File: src/rtl/program_loader_pkg.sv
// Shared widths, loader state encodings and the default program base address.
package program_loader_pkg;

  localparam int ADDR_WIDTH = 16;
  localparam int REG_WIDTH  = 8;

  localparam logic [ADDR_WIDTH-1:0] INSTRUCTION_BASE = 16'h0200;

  typedef enum logic [2:0] {
    LDR_IDLE   = 3'd0,
    LDR_LOAD   = 3'd1,
    LDR_FLUSH  = 3'd2,
    LDR_VERIFY = 3'd3,
    LDR_CHECK  = 3'd4,
    LDR_DONE   = 3'd5,
    LDR_ERR    = 3'd6
  } ldr_state_e;

endpackage

File: src/rtl/program_loader_ldr_checksum.sv
// Modulo-2^DATA_W byte accumulator; clear has priority over enable.
module ldr_checksum
  import program_loader_pkg::*;
#(
  parameter int DATA_W = REG_WIDTH
) (
  input  logic              clk,
  input  logic              clr_i,
  input  logic              en_i,
  input  logic [DATA_W-1:0] data_i,
  output logic [DATA_W-1:0] sum_o
);

  logic [DATA_W-1:0] sum_q;

  always_ff @(posedge clk) begin
    if (clr_i) begin
      sum_q <= '0;
    end else if (en_i) begin
      sum_q <= sum_q + data_i;
    end
  end

  assign sum_o = sum_q;

endmodule

File: src/rtl/program_loader.sv
// Streams a program image into mem while the CPU is parked, optionally
// verifies it with a read-back checksum, then releases mem and fires trigger.
module program_loader #(
  parameter int ADDR_WIDTH = program_loader_pkg::ADDR_WIDTH,
  parameter int REG_WIDTH  = program_loader_pkg::REG_WIDTH
) (
  input  logic                  clk,
  input  logic                  reset,
  input  logic                  start,
  input  logic [ADDR_WIDTH-1:0] base_addr,
  input  logic [ADDR_WIDTH-1:0] length,
  input  logic                  verify_en,
  input  logic [REG_WIDTH-1:0]  din,
  input  logic                  din_valid,
  output logic                  din_ready,
  output logic [ADDR_WIDTH-1:0] mem_addr,
  output logic [REG_WIDTH-1:0]  mem_dout,
  output logic                  mem_we,
  input  logic [REG_WIDTH-1:0]  mem_din,
  output logic                  mem_own,
  output logic                  cpu_hold,
  output logic                  trigger,
  output logic                  busy,
  output logic                  done,
  output logic                  error,
  output logic [ADDR_WIDTH-1:0] count
);

  import program_loader_pkg::*;

  ldr_state_e            state_q, state_d;
  logic [ADDR_WIDTH-1:0] base_q, base_d;
  logic [ADDR_WIDTH-1:0] len_q, len_d;
  logic [ADDR_WIDTH-1:0] count_q, count_d;
  logic [ADDR_WIDTH-1:0] rd_idx_q, rd_idx_d;
  logic [ADDR_WIDTH-1:0] addr_q, addr_d;
  logic [REG_WIDTH-1:0]  dout_q, dout_d;
  logic                  verify_q, verify_d;
  logic                  we_q, we_d;
  logic                  trig_q, trig_d;

  logic                  idle_st;
  logic                  start_acc;
  logic                  hs;
  logic                  last_hs;
  logic                  rsum_en;
  logic [REG_WIDTH-1:0]  wsum;
  logic [REG_WIDTH-1:0]  rsum;
  logic [REG_WIDTH-1:0]  rsum_next;

  assign idle_st   = (state_q == LDR_IDLE) || (state_q == LDR_DONE) || (state_q == LDR_ERR);
  assign start_acc = start && idle_st;
  assign din_ready = (state_q == LDR_LOAD) && (count_q != len_q);
  assign hs        = din_valid && din_ready;
  assign last_hs   = hs && (count_q == len_q - ADDR_WIDTH'(1));
  // CHECK compares with the final read word folded in, so no extra cycle is needed.
  assign rsum_next = rsum + mem_din;

  ldr_checksum #(.DATA_W(REG_WIDTH)) u_wsum (
    .clk    (clk),
    .clr_i  (start_acc),
    .en_i   (hs),
    .data_i (din),
    .sum_o  (wsum)
  );

  ldr_checksum #(.DATA_W(REG_WIDTH)) u_rsum (
    .clk    (clk),
    .clr_i  (start_acc),
    .en_i   (rsum_en),
    .data_i (mem_din),
    .sum_o  (rsum)
  );

  always_comb begin
    state_d  = state_q;
    base_d   = base_q;
    len_d    = len_q;
    verify_d = verify_q;
    count_d  = count_q;
    rd_idx_d = rd_idx_q;
    addr_d   = addr_q;
    dout_d   = dout_q;
    we_d     = 1'b0;
    trig_d   = 1'b0;
    rsum_en  = 1'b0;

    case (state_q)
      LDR_IDLE, LDR_DONE, LDR_ERR: begin
        if (start) begin
          base_d   = base_addr;
          len_d    = length;
          verify_d = verify_en;
          count_d  = '0;
          if (length == '0) begin
            state_d = LDR_DONE;
            trig_d  = 1'b1;
          end else begin
            state_d = LDR_LOAD;
          end
        end
      end
      LDR_LOAD: begin
        if (hs) begin
          we_d    = 1'b1;
          addr_d  = base_q + count_q;
          dout_d  = din;
          count_d = count_q + ADDR_WIDTH'(1);
          if (last_hs) state_d = LDR_FLUSH;
        end
      end
      LDR_FLUSH: begin
        if (verify_q) begin
          state_d  = LDR_VERIFY;
          addr_d   = base_q;
          rd_idx_d = '0;
        end else begin
          state_d = LDR_DONE;
          trig_d  = 1'b1;
        end
      end
      LDR_VERIFY: begin
        // Read data lags the address by one cycle; the first VERIFY cycle has nothing to absorb.
        rsum_en = (rd_idx_q != '0);
        if (rd_idx_q == len_q - ADDR_WIDTH'(1)) begin
          state_d = LDR_CHECK;
        end else begin
          rd_idx_d = rd_idx_q + ADDR_WIDTH'(1);
          addr_d   = addr_q + ADDR_WIDTH'(1);
        end
      end
      LDR_CHECK: begin
        rsum_en = 1'b1;
        if (rsum_next == wsum) begin
          state_d = LDR_DONE;
          trig_d  = 1'b1;
        end else begin
          state_d = LDR_ERR;
        end
      end
      default: state_d = LDR_IDLE;
    endcase
  end

  always_ff @(posedge clk) begin
    if (reset) begin
      state_q <= LDR_IDLE;
      we_q    <= 1'b0;
      trig_q  <= 1'b0;
      count_q <= '0;
      addr_q  <= '0;
      dout_q  <= '0;
    end else begin
      state_q <= state_d;
      we_q    <= we_d;
      trig_q  <= trig_d;
      count_q <= count_d;
      addr_q  <= addr_d;
      dout_q  <= dout_d;
    end
  end

  // Load parameters and read pointer are always written before use.
  always_ff @(posedge clk) begin
    base_q   <= base_d;
    len_q    <= len_d;
    verify_q <= verify_d;
    rd_idx_q <= rd_idx_d;
  end

  assign mem_addr = addr_q;
  assign mem_dout = dout_q;
  assign mem_we   = we_q;
  assign mem_own  = (state_q != LDR_DONE);
  assign cpu_hold = (state_q != LDR_DONE);
  assign trigger  = trig_q;
  assign busy     = !idle_st;
  assign done     = (state_q == LDR_DONE);
  assign error    = (state_q == LDR_ERR);
  assign count    = count_q;

endmodule

File: config.mk
export PLATFORM = ihp-sg13g2
export DESIGN_NAME = program_loader
export DESIGN_NICKNAME = d
export VERILOG_FILES = /design/src/rtl/program_loader_pkg.sv /design/src/rtl/program_loader_ldr_checksum.sv /design/src/rtl/program_loader.sv
export SDC_FILE = /design/constraint.sdc
export NUM_CORES = 1
export LEC_CHECK = 0
export ABC_AREA = 1
export BUFFER_PORTS_ARGS = -buffer_cell sg13g2_buf_2
export CORE_AREA = 18 18 170 173
export CTS_BUF_LIST = sg13g2_buf_8
export CTS_CLUSTER_SIZE = 4
export DETAILED_ROUTE_END_ITERATION = 16
export DIE_AREA = 0 0 188 191
export PLACE_DENSITY = 0.83
export SETUP_SLACK_MARGIN = 0.2
export SLEW_MARGIN = 40
export SYNTH_ARGS = -nofsm -noshare
export SYNTH_HDL_FRONTEND = slang
export SYNTH_HIERARCHICAL = 1
export SYNTH_SLANG_ARGS = --single-unit
File: constraint.sdc
create_clock -name clk -period 2.5 [get_ports clk]
set_input_delay 0.25 -clock clk [delete_from_list [all_inputs] [get_ports clk]]
set_output_delay 0.25 -clock clk [all_outputs]
set_load 0.05 [all_outputs]
==> impl_metrics.py, run 1 <==
metrics = {
    "grt": {
        "grt_pass1_vias": 6893,
        "grt_max_degree": 17,
        "grt_usage_pct": 10.24,
        "antenna_found_initial": 0,
        "grt_overflow": 0,
        "grt_pass1_wl_um": 43390,
    },
    "clock_network": {
        "clock_path_buffers": 2,
        "clkTransAtPathRegs_ps": 40,
        "holdBufCountCts": 0,
        "cts_root_buf": "buf_8",
        "cts_tree": "built",
        "htree_levels": 4,
        "clk_latency_ps": 240,
        "cts_num_sinks": 110,
        "cts_buffers": 17,
    },
    "floorplan": {
        "ios": 101,
        "tap-cell-count": 0,
        "core_area_um2": 22930,
        "fp.dieArea_um2": 35910,
        "die_w_um": 188,
        "die_y_um": 191,
        "rows": 40,
        "start_util_pct": 59.52,
    },
    "critical_path": {
        "setup.worst_path.start": "len_q[0]",
        "r2r_start": "len_q[0]",
        "path_class": "reg2reg",
        "cp_num_buf_inv": 2,
        "cp_max_fo": 4,
        "cp_cell_sequence": "nor2_2, nand3_1, nor2_2, nand3_1, nor2_2, nand2b_2, inv_2, nand3_1, nor2_2, xnor2_1, xnor2_1, nand3_1, nor2_2, nand3_1, nand2_2, nand3_1, inv_2, nor2_2, nor3_2",
        "cp.required_ps": 2610,
        "slowest_delay_ps": 200,
        "cp-end-kind": "flip-flop",
        "cp.arrival_ps": 2340,
        "critical_path.slowest_cell": "dfrbpq_2",
        "worstSetupStartpointType": "flip-flop",
        "crit_family": "simple AND/OR/NAND/NOR gates",
    },
    "timing": {
        "post-route-period-util_pct": 89.15,
        "min_period_ps": 2229,
        "slew_headroom_pct": 86.88,
        "hold_viol_final": 0,
        "setup_violations": 0,
        "fmax_ghz": 0.4487,
        "worstMarginPinSlew_ps": 328.9,
        "drv_fanout": 1,
        "fin_ws_ps": 271.2,
        "rsz0062_at_grt": "yes",
        "finalMaxSlewViolations": 0,
        "fin_skew_ps": 4.652,
        "fin_tns_setup_ps": 0,
    },
    "run_status": {
        "violations": "fanout limit",
        "status": "finished with violations",
    },
    "job": {
        "maxCapViolations": 0,
    },
    "finish": {
        "final_cell_area_um2": 15980,
        "layout_common_cells": "nand2_1 (165), inv_1 (126), tiehi (110)",
        "drive_gt1_share_pct": 15.76,
        "fill_cells": 1197,
        "antenna_cells": 0,
        "syn2layout_area_growth_pct": 17.11,
        "final_common_cell": "nand2_1",
        "final_nets": 1322,
    },
    "placement": {
        "post-place-ws_ps": 90.03,
        "detailed_place_hpwl_um": 22090,
        "io_buffer_count": 100,
        "placed_cell_area_um2": 15230,
        "place.gp.congestion": 0.5362,
    },
    "pwr": {
        "p_leak_nw": 502.3,
        "power.density_nw_per_um2": 473.3,
        "vdd_drop_max_mv": 9.832,
    },
    "synth": {
        "synth_area_leader_cell": "dfrbpq_1",
        "synth_top_area_share_pct": 39.48,
        "yosysSeqAreaShare_pct": 39.48,
        "synth_ff_type": "dfrbpq_1",
        "synth_area_leaders": "dfrbpq_1 (39%), nand2_1 (9.0%), xnor2_1 (6.1%)",
        "yosysWarningCount": 5,
        "synth_area_um2": 13650,
        "syn_area_per_cell_um2": 13.38,
        "syn_inst": 1020,
        "synth_seq_cells": 110,
        "synth.distinct_cells": 34,
    },
    "detailed_routing": {
        "wl_um": 27350,
        "wl_per_cell_um": 21.55,
        "antenna_left": 0,
        "vias": 7001,
        "vias_per_cell": 5.517,
        "drtIter0Drc": 485,
        "dr_wl_metal4_um": 1346,
        "drt_pass1_iterations": 4,
        "wl_metal3_um": 11190,
        "drt-metal2-wl_um": 14780,
        "drc": 0,
    },
    "min_path": {
        "hp-start": "reset",
        "hold_path.class": "in2reg",
    },
}
## cells by family after synthesis
family	share of synthesized area, %
AND/OR/NAND/NOR	27.66
flip-flops	39.48
other	0.1595
multiplexers	1.861
buffers and inverters	8.215
AO/OA/AOI/OAI	12.20
XOR/XNOR	10.42
## report_power, final
group	switching [mW]	total (mW)	internal (mW)
sequential	0.375	3.53	3.16
clock	0.420	0.919	0.499
combinational	1.86	3.12	1.25
## worst register-to-register path, stage delays in order (launching register included)
cell and delay [ps]:
dfrbpq_2 200, nor2_2 90, nand3_1 130, nor2_2 110, nand3_1 120, nor2_2 100
nand2b_2 90, inv_2 40, nand3_1 100, nor2_2 120, xnor2_1 120, xnor2_1 100
nand3_1 100, nor2_2 80, nand3_1 130, nand2_2 90, nand3_1 160, inv_2 90
nor2_2 50, nor3_2 80
## layout make-up
type / instances / area [um^2] / share of cell area [%]
clock buffers: 17 / 401.0 / 2.509
clock inverters: 2 / 10.89 / 0.06810
repair buffers: 163 / 1448 / 9.058
flip-flops and latches: 110 / 5396 / 33.76
tie cells: 110 / 798.3 / 4.994
inverters: 131 / 729.4 / 4.563
multi-input cells: 736 / 7201 / 45.05
## per-layer routing
layer	GRT usage, %	part of all wire (%)	up-vias
Metal5	0	0.13	-
Metal4	0.7164	4.9	2
Metal3	14.99	41	203
Metal2	26.86	54	3024
Metal1	-	-	3772
## state kept, by name (all words and copies together) (netlist names)
signal,cells
rd_idx_q,16
trigger,1
count,16
mem_dout,8
len_q,16
u_wsum/sum_o,8
verify_q,1
mem_we,1
u_rsum/sum_o,8
base_q,16
mem_addr,16
state_q,3
## final timing paths
path            endpoint  slack (ps)  depth (start not counted)
max           state_q[2]         270                         19
min            count[11]         180                          2
max reg2reg   state_q[2]         270                         19
min reg2reg  rd_idx_q[2]         290                          2
## stage by stage
| step | hold WS, ps | cells | utilization (%) | power [mW] |
|---|---|---|---|---|
| 6_report | 182.2 | 1269 | 69.70 | 7.566 |
| 5_1_grt | 162.9 | 1269 | 69.70 | 7.992 |
| 2_1_floorplan | 264.4 | 1127 | - | 5.765 |
| 4_1_cts | 158.5 | 1251 | 68.41 | 7.408 |
| 3_5_place_dp | 286.1 | 1227 | 66.41 | 6.450 |
| 3_3_place_gp | 276.2 | 1227 | 66.41 | 6.362 |
## cell usage after synthesis, types with 14 or more instances
master      n
nand2_1   170
inv_1     126
dfrbpq_1  110
nor2_1     96
o21ai_1    89
a21oi_1    62
xnor2_1    57
nand3_1    43
xor2_1     41
nor3_1     36
buf_1      29
nand2_2    26
nand2b_1   15
nor2b_1    15
mux2_1     14
nor4_1     14
## what timing repair did
| action | 4_1_cts | 5_1_grt |
|---|---|---|
| endpoints found under the setup margin | 22 | 35 |
| pin swaps | 3 | 19 |
| setup buffers | 5 | 18 |
| gates resized for setup | 4 | 38 |
(Power assumes the default switching activity.)
==> inputs of run 2 (changes only) <==
BUFFER_PORTS_ARGS = -buffer_cell sg13g2_buf_4   (was -buffer_cell sg13g2_buf_2)
==> run 2 against run 1 <==
Largest cell class unchanged; register-to-register slack got worse by 40 ps; the flow still finishes with violations (fanout limit); sequential power barely moved; highest routed layer is now Metal4; global-route usage rose by 0.29 points; core utilization rose by 2.8 points; critical path type unchanged; via count rose by 2.2%; sequential cell count did not move; non-clock buffer count rose by 3.
==> impl_metrics.py, run 2 (synthesis results as in run 1) <==
metrics = {
    "grt": {
        "grt_pass1_vias": 7038,
        "grt_overflow": 0,
        "grt_usage_pct": 10.53,
        "grt_pass1_wl_um": 44500,
        "antenna_found_initial": 0,
        "grt_max_degree": 17,
    },
    "critical_path": {
        "cp-end-kind": "flip-flop",
        "path_class": "reg2reg",
        "cp.arrival_ps": 2380,
        "cp.required_ps": 2620,
        "cp_max_fo": 4,
        "worstSetupStartpointType": "flip-flop",
    },
    "timing": {
        "post-route-period-util_pct": 90.73,
        "fin_tns_setup_ps": 0,
        "fin_skew_ps": 7.571,
        "min_period_ps": 2268,
        "slew_headroom_pct": 86.72,
        "fmax_ghz": 0.4409,
        "finalMaxSlewViolations": 0,
        "drv_fanout": 1,
        "worstMarginPinSlew_ps": 332.9,
        "setup_violations": 0,
        "hold_viol_final": 0,
        "rsz0062_at_grt": "yes",
    },
    "finish": {
        "final_cell_area_um2": 16620,
        "layout_common_cells": "nand2_1 (165), inv_1 (127), tiehi (110)",
        "fill_cells": 1108,
        "drive_gt1_share_pct": 15.96,
        "fin_cells": 1272,
        "syn2layout_area_growth_pct": 21.73,
        "final_nets": 1325,
        "final_common_cell": "nand2_1",
        "antenna_cells": 0,
    },
    "detailed_routing": {
        "drt-metal2-wl_um": 15130,
        "drtIter0Drc": 527,
        "vias_per_cell": 5.627,
        "vias": 7157,
        "wl_um": 27980,
        "drc": 0,
        "drt_pass1_iterations": 5,
        "dr_wl_metal4_um": 1522,
        "antenna_left": 0,
        "wl_metal3_um": 11330,
        "wl_per_cell_um": 22.00,
    },
    "pwr": {
        "p_leak_nw": 492.4,
        "seqPwrFrac_pct": 45.6,
        "combPwrFrac_pct": 42.5,
        "power.density_nw_per_um2": 467.4,
        "p_clk_share_pct": 11.9,
        "p_sw_share_pct": 34.86,
        "internal_power_mw": 5.059,
        "vdd_drop_max_mv": 9.255,
        "switching_power_mw": 2.707,
    },
    "floorplan": {
        "fp.dieArea_um2": 35910,
        "rows": 40,
        "start_util_pct": 59.52,
        "ios": 101,
        "core_area_um2": 22930,
        "die_y_um": 191,
        "tap-cell-count": 0,
        "die_w_um": 188,
    },
    "clock_network": {
        "cts_tree": "built",
        "clock_path_buffers": 2,
        "cts_num_sinks": 110,
        "clk_latency_ps": 240,
        "cts_root_buf": "buf_8",
        "htree_levels": 4,
        "cts_buffers": 17,
        "holdBufCountCts": 0,
        "clkTransAtPathRegs_ps": 40,
    },
    "job": {
        "maxCapViolations": 0,
    },
    "run_status": {
        "status": "finished with violations",
        "violations": "fanout limit",
    },
    "placement": {
        "placed_cell_area_um2": 15800,
        "place.gp.congestion": 0.5315,
        "placed_cells": 1231,
        "detailed_place_hpwl_um": 22370,
        "io_buffer_count": 100,
    },
    "min_path": {
        "hold_path.class": "in2reg",
    },
}
-- run 2: cell count changes in the layout (fill, tap and decap cells not counted), moves of 2 or more --
cell	before	now
nor2_2	18	15
a21oi_2	1	5
nor2_1	85	88
nor2b_2	1	3
buf_1	52	54
buf_4	1	102
nor2b_1	14	12
buf_2	106	5
a21oi_1	62	58
-- run 2: area by class of cell --
cell class,count,area [um^2],area share [%]
clock buffers,17,401.0,2.413
multi-input cells,736,7227,43.49
tie cells,110,798.3,4.805
flip-flops and latches,110,5394,32.46
clock inverters,2,10.89,0.06552
repair buffers,166,2058,12.38
inverters,131,727.6,4.379
-- run 2: critical path: stages, from the launching register on --
cell	delay (ps)
dfrbpq_1	190
nor2_2	70
nand3_1	110
nor2_2	100
nand3_1	140
nor2_2	90
nand2b_2	90
inv_2	50
nand3_1	100
nor2_2	120
xnor2_1	120
xnor2_1	110
nand3_1	120
nor2_2	90
nand3_1	150
nand2_2	90
buf_1	90
buf_1	60
nand2_1	70
nor3_2	120
nor3_2	70
-- run 2: worst paths after layout --
check               start     endpoint  slack, ps  depth (start not counted)
min          base_addr[5]    base_q[5]        180                          3
max              len_q[1]   state_q[1]        230                         20
min reg2reg   rd_idx_q[2]  rd_idx_q[2]        290                          2
max reg2reg      len_q[1]   state_q[1]        230                         20
-- run 2: routing by layer --
layer / up-vias / GRT usage, % / share of wire [%]
Metal1: 3770 / - / -
Metal2: 3128 / 27.80 / 54
Metal3: 259 / 15.43 / 40
Metal5: - / 0 / 0
Metal4: 0 / 0.5279 / 5.4
-- run 2: stage by stage --
| step | util, % | setup WS [ps] | hold slack (ps) | power (mW) |
|---|---|---|---|---|
| after detailed placement | 68.90 | -79.78 | 290.6 | 6.560 |
| after floorplan | - | 296.3 | 264.4 | 5.765 |
| final | 72.45 | 231.8 | 179.1 | 7.767 |
| after global placement | 68.87 | 117.8 | 275.3 | 6.471 |
| after CTS | 71.04 | 209.8 | 160.0 | 7.540 |
| after global routing | 72.45 | 94.68 | 158.5 | 8.217 |
-- run 2: power groups by stage --
stage	Sequential, mW	Combinational, mW	Clock, mW
final	3.54	3.30	0.925
after global routing	3.59	3.62	1.01
after CTS	3.54	3.05	0.947
after detailed placement	3.56	3.00	0
after global placement	3.55	2.92	0
after floorplan	3.63	2.13	0
-- run 2: what timing repair did --
item / in CTS / in global routing
endpoints found under the setup margin: 34 / 34
setup buffers: 9 / 13
pin swaps: 5 / 20
resized for setup: 4 / 44
==> inputs of run 3 (changes only) <==
CORE_AREA = 24 24 176 179   (was 18 18 170 173)
DIE_AREA = 0 0 200 203   (was 0 0 188 191)
==> run 3 against run 2 <==
The flow still finishes with violations (fanout limit); count of clock-buffer cells in the layout unchanged; clock skew is 3.3 ps lower; register-to-register slack better by 50 ps; sequential cell count did not move; combinational power decreased by 5%; power shrank 2.2%; first-iteration DRC count fell by 13%; critical path type unchanged; highest routed layer unchanged.
==> impl_metrics.py, run 3 (synthesis results as in run 1) <==
metrics = {
    "detailed_routing": {
        "antenna_left": 0,
        "drt_pass1_iterations": 5,
        "vias_per_cell": 5.545,
        "wl_per_cell_um": 21.92,
        "drc": 0,
        "drtIter0Drc": 459,
        "wl_um": 27910,
        "vias": 7059,
    },
    "placement": {
        "placed_cells": 1225,
        "placed_cell_area_um2": 15760,
        "detailed_place_hpwl_um": 22890,
        "io_buffer_count": 100,
        "post-place-ws_ps": 132.4,
        "place.gp.congestion": 0.5198,
    },
    "critical_path": {
        "cp.arrival_ps": 2320,
        "r2r_start": "len_q[0]",
        "worstSetupStartpointType": "flip-flop",
        "cp-end-kind": "flip-flop",
        "path_class": "reg2reg",
        "cp.required_ps": 2610,
        "cp_max_fo": 6,
        "setup.worst_path.start": "len_q[0]",
    },
    "timing": {
        "min_period_ps": 2216,
        "worstMarginPinSlew_ps": 304.0,
        "fmax_ghz": 0.4512,
        "setup_violations": 0,
        "fin_ws_ps": 283.5,
        "rsz0062_at_grt": "yes",
        "hold_viol_final": 0,
        "fin_skew_ps": 4.251,
        "fin_tns_setup_ps": 0,
        "slew_headroom_pct": 87.88,
        "drv_fanout": 1,
        "holdWs_ps": 178.6,
        "post-route-period-util_pct": 88.66,
        "finalMaxSlewViolations": 0,
    },
    "grt": {
        "grt_util_metal3_pct": 13.76,
        "grt_usage_pct": 9.152,
        "grt_max_degree": 17,
        "grt_pass1_wl_um": 43820,
        "busiest_layer": "Metal2",
        "grt_overflow": 0,
        "metal4_usage_pct": 0.1715,
        "antenna_found_initial": 0,
        "grt_pass1_vias": 6872,
        "metal2_usage_pct": 23.67,
    },
    "finish": {
        "drive_gt1_share_pct": 14.69,
        "antenna_cells": 0,
        "fin_cells": 1273,
        "final_nets": 1326,
        "final_common_cell": "nand2_1",
        "final_util_pct": 71.84,
        "final_cell_area_um2": 16480,
        "layout_common_cells": "nand2_1 (165), inv_1 (128), tiehi (110)",
        "syn2layout_area_growth_pct": 20.71,
    },
    "clock_network": {
        "clkTransAtPathRegs_ps": 30,
        "clk_latency_ps": 240,
        "cts_num_sinks": 110,
        "cts_root_buf": "buf_8",
        "htree_levels": 4,
        "cts_tree": "built",
        "holdBufCountCts": 0,
        "cts_buffers": 17,
        "clock_path_buffers": 2,
    },
    "pwr": {
        "power.density_nw_per_um2": 461.0,
        "vdd_drop_max_mv": 10.30,
        "p_leak_nw": 492.8,
        "power_mw": 7.595,
    },
    "floorplan": {
        "ios": 101,
        "rows": 40,
        "die_w_um": 200,
        "fp.dieArea_um2": 40600,
        "start_util_pct": 59.52,
        "tap-cell-count": 0,
        "die_y_um": 203,
        "core_area_um2": 22930,
    },
    "run_status": {
        "violations": "fanout limit",
        "status": "finished with violations",
    },
    "job": {
        "maxCapViolations": 0,
    },
    "min_path": {
        "hp-start": "base_addr[5]",
        "hold_path.class": "in2reg",
    },
}
## run 3: cell types whose count changed in the layout (fill, tap and decap cells not counted), sizes merged
cell and change:
buf +1
## run 3: layout make-up
type	instances	area (um^2)
Tie cell	110	798.3
Fill cell	1140	6457
Inverter	131	725.8
Multi-Input combinational cell	736	7158
Timing Repair Buffer	167	1983
Clock inverter	2	10.89
Sequential cell	110	5400
Clock buffer	17	401.0
## run 3: metal layers
layer | routed length (um) | share of wire [%] | vias up
Metal2 | 15160 | 54 | 3084
Metal4 | 1185 | 4.2 | 0
Metal3 | 11560 | 41 | 198
Metal5 | 0 | 0 | -
Metal1 | - | - | 3777
## run 3: worst paths after layout
check                       to  depth (start not counted)  slack (ps)
setup / recovery  rd_idx_q[12]                         21         280
hold / removal       base_q[5]                          3         180
hold reg to reg    rd_idx_q[2]                          2         290
setup reg to reg  rd_idx_q[12]                         21         280
## run 3: timing repair
item	in CTS	in global routing
setup buffers	5	24
setup endpoints to repair	22	35
pin swaps	0	13
endpoints found under the hold margin	0	0
resized for setup	1	26
## run 3: worst max-delay path: stages (launching register included)
cell	delay (ps)
dfrbpq_2	210
nor2_2	100
nand3_1	140
nor2_2	100
nand3_1	120
nor2_2	100
nand2b_2	80
inv_2	40
nand3_1	100
nor2_2	120
nand2b_2	90
xnor2_1	110
xnor2_1	110
nor2_2	70
nand3_1	120
nand2_2	70
nand2_2	110
buf_1	90
nand2b_1	50
nand2_1	50
nand2_1	40
nor2_1	40
## run 3: power breakdown
group          internal [mW]  total, mW  switching, mW
logic                   1.29       3.13           1.84
registers               3.16       3.54          0.384
clock network          0.499      0.921          0.422
total                   4.95       7.60           2.64
